===== src/rtl/alu_pkg.sv =====
// ---------------------------------------------------------------------------
// alu_pkg
//   Shared definitions for the MIPS datapath ALU slices.
//   - ALU_WIDTH      : datapath width (32 only)
//   - ALU_* codes    : 4-bit ALU control encodings from the ALU control decoder
//   - op_sel_e       : internal operation select for the ADD/AND/NOR slice
//   - decode_op()    : maps an ALU control code onto op_sel_e
// ---------------------------------------------------------------------------
package alu_pkg;

   localparam int unsigned ALU_WIDTH = 32;

   localparam logic [3:0] ALU_AND = 4'b0000;
   localparam logic [3:0] ALU_ADD = 4'b0010;
   localparam logic [3:0] ALU_SUB = 4'b0110;
   localparam logic [3:0] ALU_SLT = 4'b0111;
   localparam logic [3:0] ALU_NOR = 4'b1100;
   localparam logic [3:0] ALU_SLL = 4'b1110;

   typedef enum logic [1:0] {
      OP_AND     = 2'd0,
      OP_ADD     = 2'd1,
      OP_NOR     = 2'd2,
      OP_ILLEGAL = 2'd3
   } op_sel_e;

   // SUB, SLT and SLL are served by other slices, so this slice treats them
   // as illegal just like any unassigned code.
   function automatic op_sel_e decode_op(input logic [3:0] ctl);
      op_sel_e sel;
      unique case (ctl)
         ALU_AND: sel = OP_AND;
         ALU_ADD: sel = OP_ADD;
         ALU_NOR: sel = OP_NOR;
         default: sel = OP_ILLEGAL;
      endcase
      return sel;
   endfunction

endpackage : alu_pkg


===== src/rtl/add_and_nor_unit_full_adder.sv =====
// ---------------------------------------------------------------------------
// full_adder_1bit
//   One bit cell of the ripple-carry adder.
//   Ports:
//     a, b  : operand bits
//     cin   : carry in from the next lower bit
//     s     : sum bit
//     cout  : carry out to the next higher bit
// ---------------------------------------------------------------------------
module full_adder_1bit (
   input  logic a,
   input  logic b,
   input  logic cin,
   output logic s,
   output logic cout
);

   logic p;

   // Propagate term is shared between the sum and the carry equations.
   assign p    = a ^ b;
   assign s    = p ^ cin;
   assign cout = (a & b) | (cin & p);

endmodule : full_adder_1bit


===== src/rtl/add_and_nor_unit.sv =====
// ---------------------------------------------------------------------------
// add_and_nor_unit
//   Registered 32-bit ADD / AND / NOR slice of the MIPS datapath ALU.
//   A ripple-carry adder, an AND array and a NOR array run in parallel; the
//   ALU control code selects one, and the result plus flags are captured in
//   the output register on the edge where in_valid is high.
//   Ports:
//     clk         : rising-edge clock
//     reset       : asynchronous, active-high reset
//     in_valid    : request strobe, operands sampled when 1
//     ALUControl  : operation select (AND=0000, ADD=0010, NOR=1100)
//     rs, rt      : operands A and B
//     result      : registered result
//     zero        : registered, 1 when the accepted result is 0
//     carry       : registered carry-out of the top bit (ADD only)
//     overflow    : registered signed overflow (ADD only)
//     out_valid   : 1 for one cycle per accepted request
//     illegal_op  : registered, 1 when the accepted code is unsupported
// ---------------------------------------------------------------------------
module add_and_nor_unit
   import alu_pkg::*;
#(
   parameter int unsigned WIDTH = ALU_WIDTH
) (
   input  logic             clk,
   input  logic             reset,
   input  logic             in_valid,
   input  logic [3:0]       ALUControl,
   input  logic [WIDTH-1:0] rs,
   input  logic [WIDTH-1:0] rt,
   output logic [WIDTH-1:0] result,
   output logic             zero,
   output logic             carry,
   output logic             overflow,
   output logic             out_valid,
   output logic             illegal_op
);

   // ------------------------------------------------------------------
   // Ripple-carry adder
   // ------------------------------------------------------------------
   logic [WIDTH:0]   chain;
   logic [WIDTH-1:0] sum;

   assign chain[0] = 1'b0;

   for (genvar i = 0; i < WIDTH; i++) begin : g_adder
      full_adder_1bit u_fa (
         .a    (rs[i]),
         .b    (rt[i]),
         .cin  (chain[i]),
         .s    (sum[i]),
         .cout (chain[i+1])
      );
   end

   // ------------------------------------------------------------------
   // Bitwise AND / NOR arrays
   // ------------------------------------------------------------------
   logic [WIDTH-1:0] and_out;
   logic [WIDTH-1:0] nor_out;

   for (genvar i = 0; i < WIDTH; i++) begin : g_logic
      assign and_out[i] = rs[i] & rt[i];
      assign nor_out[i] = ~(rs[i] | rt[i]);
   end

   // ------------------------------------------------------------------
   // Result / flag select
   // ------------------------------------------------------------------
   op_sel_e          sel;
   logic [WIDTH-1:0] next_result;
   logic             next_carry;
   logic             next_overflow;
   logic             legal;

   assign sel = decode_op(ALUControl);

   always_comb begin
      next_result   = '0;
      next_carry    = 1'b0;
      next_overflow = 1'b0;
      legal         = 1'b1;
      unique case (sel)
         OP_ADD: begin
            next_result   = sum;
            next_carry    = chain[WIDTH];
            // Same-sign operands whose sum flips sign.
            next_overflow = (rs[WIDTH-1] == rt[WIDTH-1]) &&
                            (sum[WIDTH-1] != rs[WIDTH-1]);
         end
         OP_AND: next_result = and_out;
         OP_NOR: next_result = nor_out;
         default: legal = 1'b0;
      endcase
   end

   // ------------------------------------------------------------------
   // Output register
   //   An illegal request updates only illegal_op/out_valid; the datapath
   //   outputs keep the last legal result.
   // ------------------------------------------------------------------
   always_ff @(posedge clk or posedge reset) begin
      if (reset) begin
         result     <= '0;
         zero       <= 1'b0;
         carry      <= 1'b0;
         overflow   <= 1'b0;
         out_valid  <= 1'b0;
         illegal_op <= 1'b0;
      end else begin
         out_valid <= in_valid;
         if (in_valid) begin
            illegal_op <= ~legal;
            if (legal) begin
               result   <= next_result;
               zero     <= (next_result == '0);
               carry    <= next_carry;
               overflow <= next_overflow;
            end
         end
      end
   end

endmodule : add_and_nor_unit


===== config.mk =====
export PLATFORM = ihp-sg13g2
export DESIGN_NAME = add_and_nor_unit
export DESIGN_NICKNAME = d
export VERILOG_FILES = /design/src/rtl/alu_pkg.sv /design/src/rtl/add_and_nor_unit_full_adder.sv /design/src/rtl/add_and_nor_unit.sv
export SDC_FILE = /design/constraint.sdc
export NUM_CORES = 1
export LEC_CHECK = 0
export BUFFER_PORTS_ARGS = -buffer_cell sg13g2_buf_2
export CAP_MARGIN = 20
export CELL_PAD_IN_SITES_DETAIL_PLACEMENT = 1
export CELL_PAD_IN_SITES_GLOBAL_PLACEMENT = 2
export CORE_MARGIN = 25
export CORE_UTILIZATION = 34
export CTS_BUF_LIST = sg13g2_buf_4 sg13g2_buf_8
export CTS_CLUSTER_DIAMETER = 120
export DETAILED_ROUTE_END_ITERATION = 10
export PLACE_DENSITY = 0.93
export SYNTH_ARGS = -nofsm -noshare
export SYNTH_HDL_FRONTEND = slang
export SYNTH_SLANG_ARGS = --single-unit

===== constraint.sdc =====
create_clock -name clk -period 3.6 [get_ports clk]
set_clock_uncertainty 0.05 [all_clocks]
set_input_delay 0.54 -clock clk [delete_from_list [all_inputs] [get_ports clk]]
set_output_delay 0.54 -clock clk [all_outputs]
set_load 0.005 [all_outputs]

==> results of run 1 <==
per-stage QoR:
stage | setup slack (ps) | utilization [%] | area, sq um
5_1_grt | 1.41 | 39.9 | 9350
6_report | 233 | 39.9 | 9350
3_5_place_dp | 8.67 | 38.7 | 9080
4_1_cts | 186 | 39.7 | 9310
2_1_floorplan | 481 | - | 8230
3_3_place_gp | 88.0 | 38.7 | 9080
logic make-up after synthesis:
kind of cell,synth area share [%]
AND/OR/NAND/NOR,36.8
multiplexers,5.29
XOR/XNOR,2.47
AO/OA/AOI/OAI,24.8
flip-flops,22.0
buffers and inverters,8.58
power by group:
group	internal, mW	switching [mW]
logic	0.144	0.212
registers	0.603	0.0132
clock network	0.186	0.114
total	0.933	0.339
per-layer routing:
metal	vias to the layer above	global-route usage, %	routed length, microns
Metal1	2777	-	-
Metal2	2548	17.6	12200
Metal3	74	12.7	11800
Metal4	0	0.146	475
Metal5	-	0	0
what timing repair did:
item / 4_1_cts / 5_1_grt
resized for setup: 0 / 0
endpoints found under the setup margin: 0 / 1
hold buffers: 0 / 0
setup buffers: 0 / 5
state kept, by name, indices dropped and copies added, names as in the netlist:
| signal | count |
|---|---|
| out_valid | 1 |
| result | 32 |
| carry | 1 |
| zero | 1 |
| illegal_op | 1 |
| overflow | 1 |
path summary, 6_finish.rpt:
check	startpoint	end
max	rs[1]	zero
min	result[5]	result[5]
max reg2reg	result[10]	result[10]
min reg2reg	result[5]	result[5]
max in group asynchronous	reset	result[5]
min in group asynchronous	reset	illegal_op
placed cells by master (no fill, tap or decap), types with 3 or more instances in the layout:
master,netlist,layout
a21o_1,20,20
a21oi_1,49,49
a221oi_1,25,25
a22oi_1,19,19
and2_1,17,17
and3_1,5,5
and4_1,4,4
buf_1,37,58
buf_2,11,109
buf_8,0,9
dfrbpq_1,37,37
inv_1,31,34
inv_2,3,3
mux2_1,24,24
nand2_1,83,83
nand2b_1,10,10
nand3_1,38,38
nand3b_1,6,6
nand4_1,24,24
nor2_1,70,70
nor2b_1,5,5
nor3_1,28,28
nor3_2,3,3
nor4_1,11,11
o21ai_1,82,82
or2_1,11,11
or3_1,7,7
or4_1,5,5
xnor2_1,6,6
xor2_1,8,8
layout make-up:
type	instances	area [sq um]	area share (%)
clock inverter	3	16.3	0.175
inverter	34	191	2.04
clock buffer	9	212	2.27
sequential	37	1810	19.4
timing repair buffer	167	1410	15.1
multi-input combinational	572	5710	61.1
worst max-delay path, cell delays in order:
cell and delay [ps]:
buf_2 80, nor2_1 180, nor3_2 100, o21ai_1 140, buf_1 160, a221oi_1 150, o21ai_1 220, and2_1 190
xnor2_1 110, o21ai_1 70, a221oi_1 150, buf_2 130, and4_1 160, and4_1 170, nand4_1 150, nor4_1 210
and4_1 220, nand4_1 120, o21ai_1 100
==> results by group, run 1 <==
Layout
  – Share of layout cells above drive strength 1: 16.5%
  – Non-Filler Instances: 822
  – Net total in the final layout: 892
  – # diodes: 0
  – Area growth syn-to-layout: 13.6%
  – FILL cells: 1864

STA
  – Number of setup violations in the final report: 0
  – TNS Setup: 0 ps
  – Final Critical Period: 3370 ps
  – Period utilization: 93.5%
  – F_max: 297 MHz
  – Final Hold Fails: 0
  – Hold slack: 232 ps
  – Max-fanout violation count: 0
  – Slew @ Worst Pin: 434 ps
  – RSZ-0062 raised after global routing: false
  – Final Max Tran Viols: 0
  – Relative slew slack: 82.7%

Drt
  – Avg Vias per Cell: 6.57
  – DRC errors left: 0
  – Detail Route Antenna Nets: 0
  – Drt pass-1 iters: 4
  – Routed wire length: 24.5 mm
  – Via count: 5399
  – Detail-routed net length per standard cell: 29.8 microns
  – 1st-iter DRT viols: 358

Clocking
  – Clock sink total: 37
  – Clock transition at path regs: 30 ps
  – Clock Latency Late Sink: 170 ps
  – CTS tree: done
  – Root Driver: buf_8
  – Htree depth: 3
  – Total CTS buffers: 9
  – CTS max path bufs: 2

Floorplanning
  – FP Rows: 40
  – Area of the core: 0.0234 sq mm
  – Die area: 0.0423 sq mm
  – Die width: 206 microns
  – I/O pins: 108
  – # Taps: 0
  – Die extent in y: 206 microns
  – Starting density of the core: 35.1%

Logic synthesis
  – Main area contributors after synthesis: dfrbpq_1, o21ai_1, nand2_1, nor2_1, a21oi_1
  – Synth top cells by count: nand2_1, o21ai_1, nor2_1
  – Seq/Total Area, Yosys: 22.0%
  – Cell with the most instances after synthesis: nand2_1
  – Yosys warning count: 1
  – Number of synthesized register bits: 37
  – Post-synth cell types: 38
  – Net Count, Synth: 770
  – Post-synth top area share: 22.0%
  – Mapped Cells: 699
  – Mapped cell area: 0.00823 sq mm
  – Yosys top cell by area: dfrbpq_1
  – Primary FF master, synth: dfrbpq_1
  – Avg Cell Area, Syn: 11.8 sq um

Critical path
  – Reg2reg path depth: 2
  – CP endpoint kind: flip-flop
  – WS Path Type: primary input to flip-flop
  – Worst path required time: 3590 ps
  – Critical path startpoint category: primary input
  – CP Data Arrival Time: 3350 ps
  – R2r setup slk: 3080 ps
  – CP max FO: 6

Pwr
  – Power per cell area: 136 mW/mm^2
  – Leak: 828 nW
  – Total power: 1.27 mW
  – Worst IR Drop VDD: 0.00226 V

Placed design
  – Dpl cells: 805
  – RD Place Congestion: 0.542
  – Port Buffers: 107
  – Hpwl dp: 20.6 mm

Global routing
  – First-pass GRT wire length: 37.1 mm
  – Total congestion overflow: 0
  – Initial antenna violation count: 0
  – Largest net degree at the start of global routing: 9
  – Number of global-route vias before repair: 5567
  – Total track usage: 7.48%

Min path
  – Hold Crit Depth: 2
  – Worst Hold Class: flip-flop to flip-flop

Outcome
  – Status: finished, final reports clean

Job
  – Max Cap Viol: 0
(Power assumes the default switching activity.)
==> run 2: changes to the inputs <==
--- a/config.mk
+++ b/config.mk
@@ -9,12 +9,14 @@
 export CAP_MARGIN = 20
 export CELL_PAD_IN_SITES_DETAIL_PLACEMENT = 1
 export CELL_PAD_IN_SITES_GLOBAL_PLACEMENT = 2
+export CORE_ASPECT_RATIO = 0.6
 export CORE_MARGIN = 25
 export CORE_UTILIZATION = 34
 export CTS_BUF_LIST = sg13g2_buf_4 sg13g2_buf_8
 export CTS_CLUSTER_DIAMETER = 120
 export DETAILED_ROUTE_END_ITERATION = 10
 export PLACE_DENSITY = 0.93
+export SETUP_SLACK_MARGIN = 0.02
 export SYNTH_ARGS = -nofsm -noshare
 export SYNTH_HDL_FRONTEND = slang
 export SYNTH_SLANG_ARGS = --single-unit
==> constraint.sdc (replaced) <==
create_clock -name clk -period 3.4 [get_ports clk]
set_clock_uncertainty 0.05 [all_clocks]
set_input_delay 0.51 -clock clk [delete_from_list [all_inputs] [get_ports clk]]
set_output_delay 0.51 -clock clk [all_outputs]
set_load 0.005 [all_outputs]
==> run 2 against run 1 <==
Net effect: clock power grew 6%; routed wire length up 11%; sequential power grew 5.7%; sequential cell count unchanged; critical path depth did not move; first-iteration DRC count down 22%; final cell count up 5.6%; via count increased by 5.5%; non-clock buffer count rose by 46.
==> results by group, run 2 (same netlist as run 1, synthesis figures left out) <==
Floorplanning
  – I/O pins: 108
  – FP Rows: 31
  – # Taps: 0
  – Die width: 251 microns
  – Die extent in y: 171 microns
  – Die area: 0.0428 sq mm
  – Area of the core: 0.0235 sq mm
  – Starting density of the core: 35.1%

Placed design
  – Port Buffers: 107
  – Dpl cells: 835
  – RD Place Congestion: 0.568
  – Hpwl dp: 23.0 mm

Layout
  – Net total in the final layout: 938
  – Most common cell after layout, fill and taps aside: buf_2
  – Max reg flops: 32
  – Non-Filler Instances: 868
  – Share of layout cells above drive strength 1: 17.7%
  – Area growth syn-to-layout: 18.7%
  – # diodes: 0
  – Most frequent cells in the layout: buf_2, buf_1, o21ai_1, nand2_1, nor2_1
  – Most flop-heavy register: result

Clocking
  – Clock transition at path regs: 30 ps
  – Root Driver: buf_8
  – CTS tree: done
  – Cts hold-fix bufs: 0
  – Clock Latency Late Sink: 170 ps
  – Total CTS buffers: 9
  – Clock sink total: 37
  – Htree depth: 3
  – CTS max path bufs: 2

STA
  – Period utilization: 97.0%
  – Final Max Tran Viols: 0
  – RSZ-0062 raised after global routing: true
  – F_max: 303 MHz
  – Number of setup violations in the final report: 0
  – Relative slew slack: 80.0%
  – Final Hold Fails: 0
  – Max-fanout violation count: 0
  – Slew @ Worst Pin: 501 ps
  – Final Critical Period: 3300 ps

Drt
  – Avg Vias per Cell: 6.56
  – Detail Route Antenna Nets: 0
  – Drt pass-1 iters: 4
  – Detail-routed net length per standard cell: 31.4 microns
  – DRC errors left: 0
  – Via count: 5696
  – 1st-iter DRT viols: 279
  – Routed wire length: 27.3 mm

Global routing
  – Largest net degree at the start of global routing: 9
  – Initial antenna violation count: 0
  – Total track usage: 8.20%
  – First-pass GRT wire length: 40.9 mm
  – Total congestion overflow: 0
  – Number of global-route vias before repair: 5989

Pwr
  – Sw power: 0.380 mW
  – Leak: 805 nW
  – Comb pwr share: 30.1%
  – Total power: 1.39 mW
  – Sw Ratio: 27.4%
  – Power per cell area: 142 mW/mm^2
  – Internal power: 1.01 mW
  – Worst IR Drop VDD: 0.00303 V
  – Seq pwr share: 47.0%
  – Clock power frac: 22.9%

Critical path
  – WS Path Type: primary input to flip-flop
  – CP Data Arrival Time: 3290 ps
  – Worst path required time: 3390 ps
  – CP endpoint kind: flip-flop
  – CP max FO: 7
  – Reg2reg path depth: 2
  – Critical path startpoint category: primary input

Outcome
  – Status: finished, final reports clean

Min path
  – Hold Crit Depth: 2
  – Worst Hold Class: flip-flop to flip-flop

Job
  – Max Cap Viol: 0
[run 2: changes by cell type in the layout (fill, tap and decap cells not counted), moves of 2 or more]
cell and delta:
buf_1 +38, buf_2 +6, a21oi_1 -2, a21oi_2 +2, nor2_1 -2, nor2_2 +2, nor4_1 -2, nor4_2 +2
[run 2: critical path, stage by stage]
cell and delay [ps]:
buf_2 100, nand2_1 100, a221oi_1 250, a21oi_2 170
nor3_1 150, a21o_1 190, a221oi_1 140, buf_1 140
or3_2 210, nand3_1 60, a21oi_1 70, a221oi_1 150
buf_2 140, and4_1 160, nand4_1 160, nor4_1 160
and4_1 200, nand4_1 140, o21ai_1 100
[run 2: path summary, 6_finish.rpt]
check | slack [ps] | start | endpoint
max | 100 | rt[16] | zero
min | 230 | overflow | overflow
max reg2reg | 2860 | result[12] | result[12]
min reg2reg | 230 | overflow | overflow
max in group asynchronous | 1930 | reset | result[11]
min in group asynchronous | 630 | reset | result[0]
[run 2: power groups by stage]
stage,combinational (mW),sequential [mW],clock (mW)
finish,0.417,0.652,0.317
global route,0.459,0.654,0.340
CTS,0.398,0.652,0.320
detailed placement,0.396,0.657,0
global placement,0.386,0.656,0
floorplan,0.240,0.655,0
[run 2: what timing repair did]
action | 4_1_cts | 5_1_grt
resized for setup | 0 | 11
setup buffers | 0 | 21
setup endpoints to repair | 0 | 6
[run 2: per-layer routing]
| metal | GRT usage, % | vias to the layer above | part of all wire (%) | wire length (microns) |
|---|---|---|---|---|
| Metal5 | 0 | - | 0.081 | 22 |
| Metal4 | 0 | 4 | 1.7 | 475 |
| Metal3 | 15.8 | 126 | 53 | 14300 |
| Metal2 | 17.1 | 2705 | 46 | 12400 |
| Metal1 | - | 2861 | - | - |
[run 2: cell type report]
cell class	instances	area, sq um
clock buffers	9	212
flip-flops and latches	37	1810
multi-input cells	572	5760
fillers	1839	13700
clock inverters	3	16.3
inverters	34	191
repair buffers	213	1780
[run 2: through the flow]
step           TNS [ps]  hold slack [ps]  area [sq um]  setup slack (ps)  utilization, %
2_1_floorplan         0              220          8230               311               -
4_1_cts               0              234          9570               120            40.8
5_1_grt           -98.5              250          9770             -56.4            41.6
3_3_place_gp          0              223          9340              27.5            39.8
3_5_place_dp      -95.0              225          9340             -60.9            39.8
6_report              0              232          9770               102            41.6
==> run 3: changes to the inputs <==
--- a/config.mk
+++ b/config.mk
@@ -15,7 +15,7 @@
 export CTS_BUF_LIST = sg13g2_buf_4 sg13g2_buf_8
 export CTS_CLUSTER_DIAMETER = 120
 export DETAILED_ROUTE_END_ITERATION = 10
-export PLACE_DENSITY = 0.93
+export PLACE_DENSITY_LB_ADDON = 0.2
 export SETUP_SLACK_MARGIN = 0.02
 export SYNTH_ARGS = -nofsm -noshare
 export SYNTH_HDL_FRONTEND = slang
==> run 3 against run 2 <==
Net effect: critical path depth is 2 higher; total power up 3.5%; largest cell class unchanged; core utilization up 3.0 points; via count grew 4.1%; sequential power is essentially flat; sequential cell count unchanged; routed wire length rose by 4.7%; setup slack improved by 62 ps; first-iteration DRC count increased by 55%.
==> results by group, run 3 (same netlist as run 1, synthesis figures left out) <==
Drt
  – Detail Route Antenna Nets: 0
  – Avg Vias per Cell: 6.43
  – Detail-routed net length per standard cell: 30.9 microns
  – Metal3 wire len: 13.5 mm
  – DRC errors left: 0
  – DRT Metal2 WL: 14.3 mm
  – Via count: 5929
  – Top sig layer: Metal4
  – 1st-iter DRT viols: 433
  – Drt pass-1 iters: 5
  – Routed wire length: 28.5 mm
  – Routed wl Metal4: 698 microns

STA
  – Final Max Tran Viols: 0
  – Slew @ Worst Pin: 528 ps
  – Period utilization: 95.2%
  – Max-fanout violation count: 0
  – Number of setup violations in the final report: 0
  – RSZ-0062 raised after global routing: true
  – Final Critical Period: 3240 ps
  – Final Hold Fails: 0
  – F_max: 309 MHz
  – Relative slew slack: 78.9%

Critical path
  – Setup crit end: zero
  – R2r setup slk: 2890 ps
  – WS Path Type: primary input to flip-flop
  – Worst path bufs/invs: 6
  – CP Data Arrival Time: 3230 ps
  – CP top delay family: simple AND/OR/NAND/NOR gates
  – CP endpoint kind: flip-flop
  – Most frequent CP cell: buf_2
  – Critical path, cell by cell: buf_2, nand2_2, a221oi_1, buf_2, a21oi_2, nor4_2, buf_2, a221oi_1, buf_1, or3_2, nand3_1, a21oi_2, a221oi_1, buf_2, and4_1, nand4_1, nor4_2, buf_2, and4_1, nand4_1, o21ai_1
  – FF-to-FF Start: result[11]
  – CP max FO: 6
  – Worst path required time: 3390 ps
  – Max incr delay on CP: 240 ps
  – Critical path startpoint category: primary input
  – Critical Path Stages: 21
  – Origin of the worst setup path: rs[16]
  – End of the worst register-to-register path: result[11]
  – Slowest-stage cell, CP: nor4_2
  – Reg2reg path depth: 2

Clocking
  – CTS tree: done
  – Cts hold-fix bufs: 0
  – Htree depth: 3
  – Clock Latency Late Sink: 180 ps
  – Clock sink total: 37
  – Total CTS buffers: 9
  – CTS max path bufs: 2
  – Root Driver: buf_8
  – Clock transition at path regs: 30 ps

Placed design
  – Port Buffers: 107
  – Cell Area, Placed: 0.00967 sq mm
  – Hpwl dp: 23.8 mm
  – RD Place Congestion: 0.550

Pwr
  – Sw Ratio: 27.9%
  – Comb pwr share: 31.6%
  – Leak: 767 nW
  – Sw power: 0.401 mW
  – Internal power: 1.03 mW
  – Seq pwr share: 45.5%
  – Clock power frac: 22.8%
  – Power per cell area: 137 mW/mm^2
  – Worst IR Drop VDD: 0.00425 V

Layout
  – Most flop-heavy register: result
  – FILL cells: 1819
  – Area growth syn-to-layout: 27.3%
  – Net total in the final layout: 992
  – Most common cell after layout, fill and taps aside: buf_1
  – Most frequent cells in the layout: buf_1, buf_2, o21ai_1, nand2_1, nor2_1
  – # diodes: 0
  – Max reg flops: 32
  – Share of layout cells above drive strength 1: 19.7%
  – Design Area, Final: 0.0105 sq mm
  – Final core occ: 44.7%

Floorplanning
  – I/O pins: 108
  – # Taps: 0
  – Area of the core: 0.0235 sq mm
  – FP Rows: 31
  – Die width: 251 microns
  – Die extent in y: 171 microns
  – Die area: 0.0428 sq mm
  – Starting density of the core: 35.1%

Global routing
  – First-pass GRT wire length: 43.0 mm
  – Initial antenna violation count: 0
  – Number of global-route vias before repair: 6101
  – Total track usage: 8.63%
  – Largest net degree at the start of global routing: 9
  – Total congestion overflow: 0

Min path
  – Worst Hold Class: flip-flop to flip-flop

Outcome
  – Status: finished, final reports clean

Job
  – Max Cap Viol: 0
## run 3: changes by cell type in the layout (fill, tap and decap cells not counted), moves of 3 or more
| cell | before | now |
|---|---|---|
| buf_2 | 115 | 120 |
| nor3_2 | 3 | 6 |
| nor3_1 | 28 | 25 |
| buf_1 | 96 | 134 |
| buf_16 | 0 | 3 |
| nor4_2 | 3 | 6 |
| buf_8 | 10 | 16 |
| nor4_1 | 9 | 6 |
## run 3: routing by layer
metal	track usage (%)	vias to the layer above
Metal1	-	2978
Metal4	0	0
Metal3	14.9	134
Metal2	20.1	2817
Metal5	0	-
## run 3: worst min-delay path by stage
stage	startpoint	endpoint	slack [ps]	cells past startpoint
3_5_place_dp	result[20]	result[20]	230	2
4_1_cts	result[18]	result[18]	240	2
3_3_place_gp	carry	carry	220	2
6_report	result[20]	result[20]	240	2
5_1_grt	result[3]	result[3]	250	2
2_1_floorplan	zero	zero	220	2
## run 3: final cells by class
cell class | count | area, sq um | share of cell area [%]
clock buffers | 9 | 212 | 2.03
multi-input cells | 572 | 5840 | 55.7
clock inverters | 3 | 16.3 | 0.156
repair buffers | 267 | 2410 | 23.0
flip-flops and latches | 37 | 1810 | 17.3
inverters | 34 | 191 | 1.82
## run 3: worst register-to-register path, delay by kind of cell (launching register included)
family	cells	stage delay, ps
AND/OR/NAND/NOR	1	70
AO/OA/AOI/OAI	1	40
flip-flops	1	220
## run 3: power by group through the flow
| stage | combinational (mW) | sequential, mW | clock, mW |
|---|---|---|---|
| after detailed placement | 0.416 | 0.659 | 0 |
| after floorplan | 0.240 | 0.655 | 0 |
| after CTS | 0.419 | 0.654 | 0.332 |
| after global placement | 0.399 | 0.658 | 0 |
| final | 0.454 | 0.653 | 0.328 |
| after global routing | 0.502 | 0.657 | 0.355 |
## run 3: repair_timing
action	4_1_cts	5_1_grt
setup endpoints to repair	1	6
pin swaps	4	55
gates resized for setup	2	38
setup buffers	2	30
## run 3: through the flow
stage | cells | total power [mW] | TNS (ps) | setup slack, ps | hold WS (ps)
2_1_floorplan | 699 | 0.894 | 0 | 311 | 220
3_3_place_gp | 878 | 1.06 | -133 | -133 | 222
3_5_place_dp | 878 | 1.07 | -396 | -253 | 230
4_1_cts | 892 | 1.40 | 0 | 26.6 | 238
5_1_grt | 922 | 1.51 | -318 | -92.0 | 252
6_report | 922 | 1.43 | 0 | 165 | 236
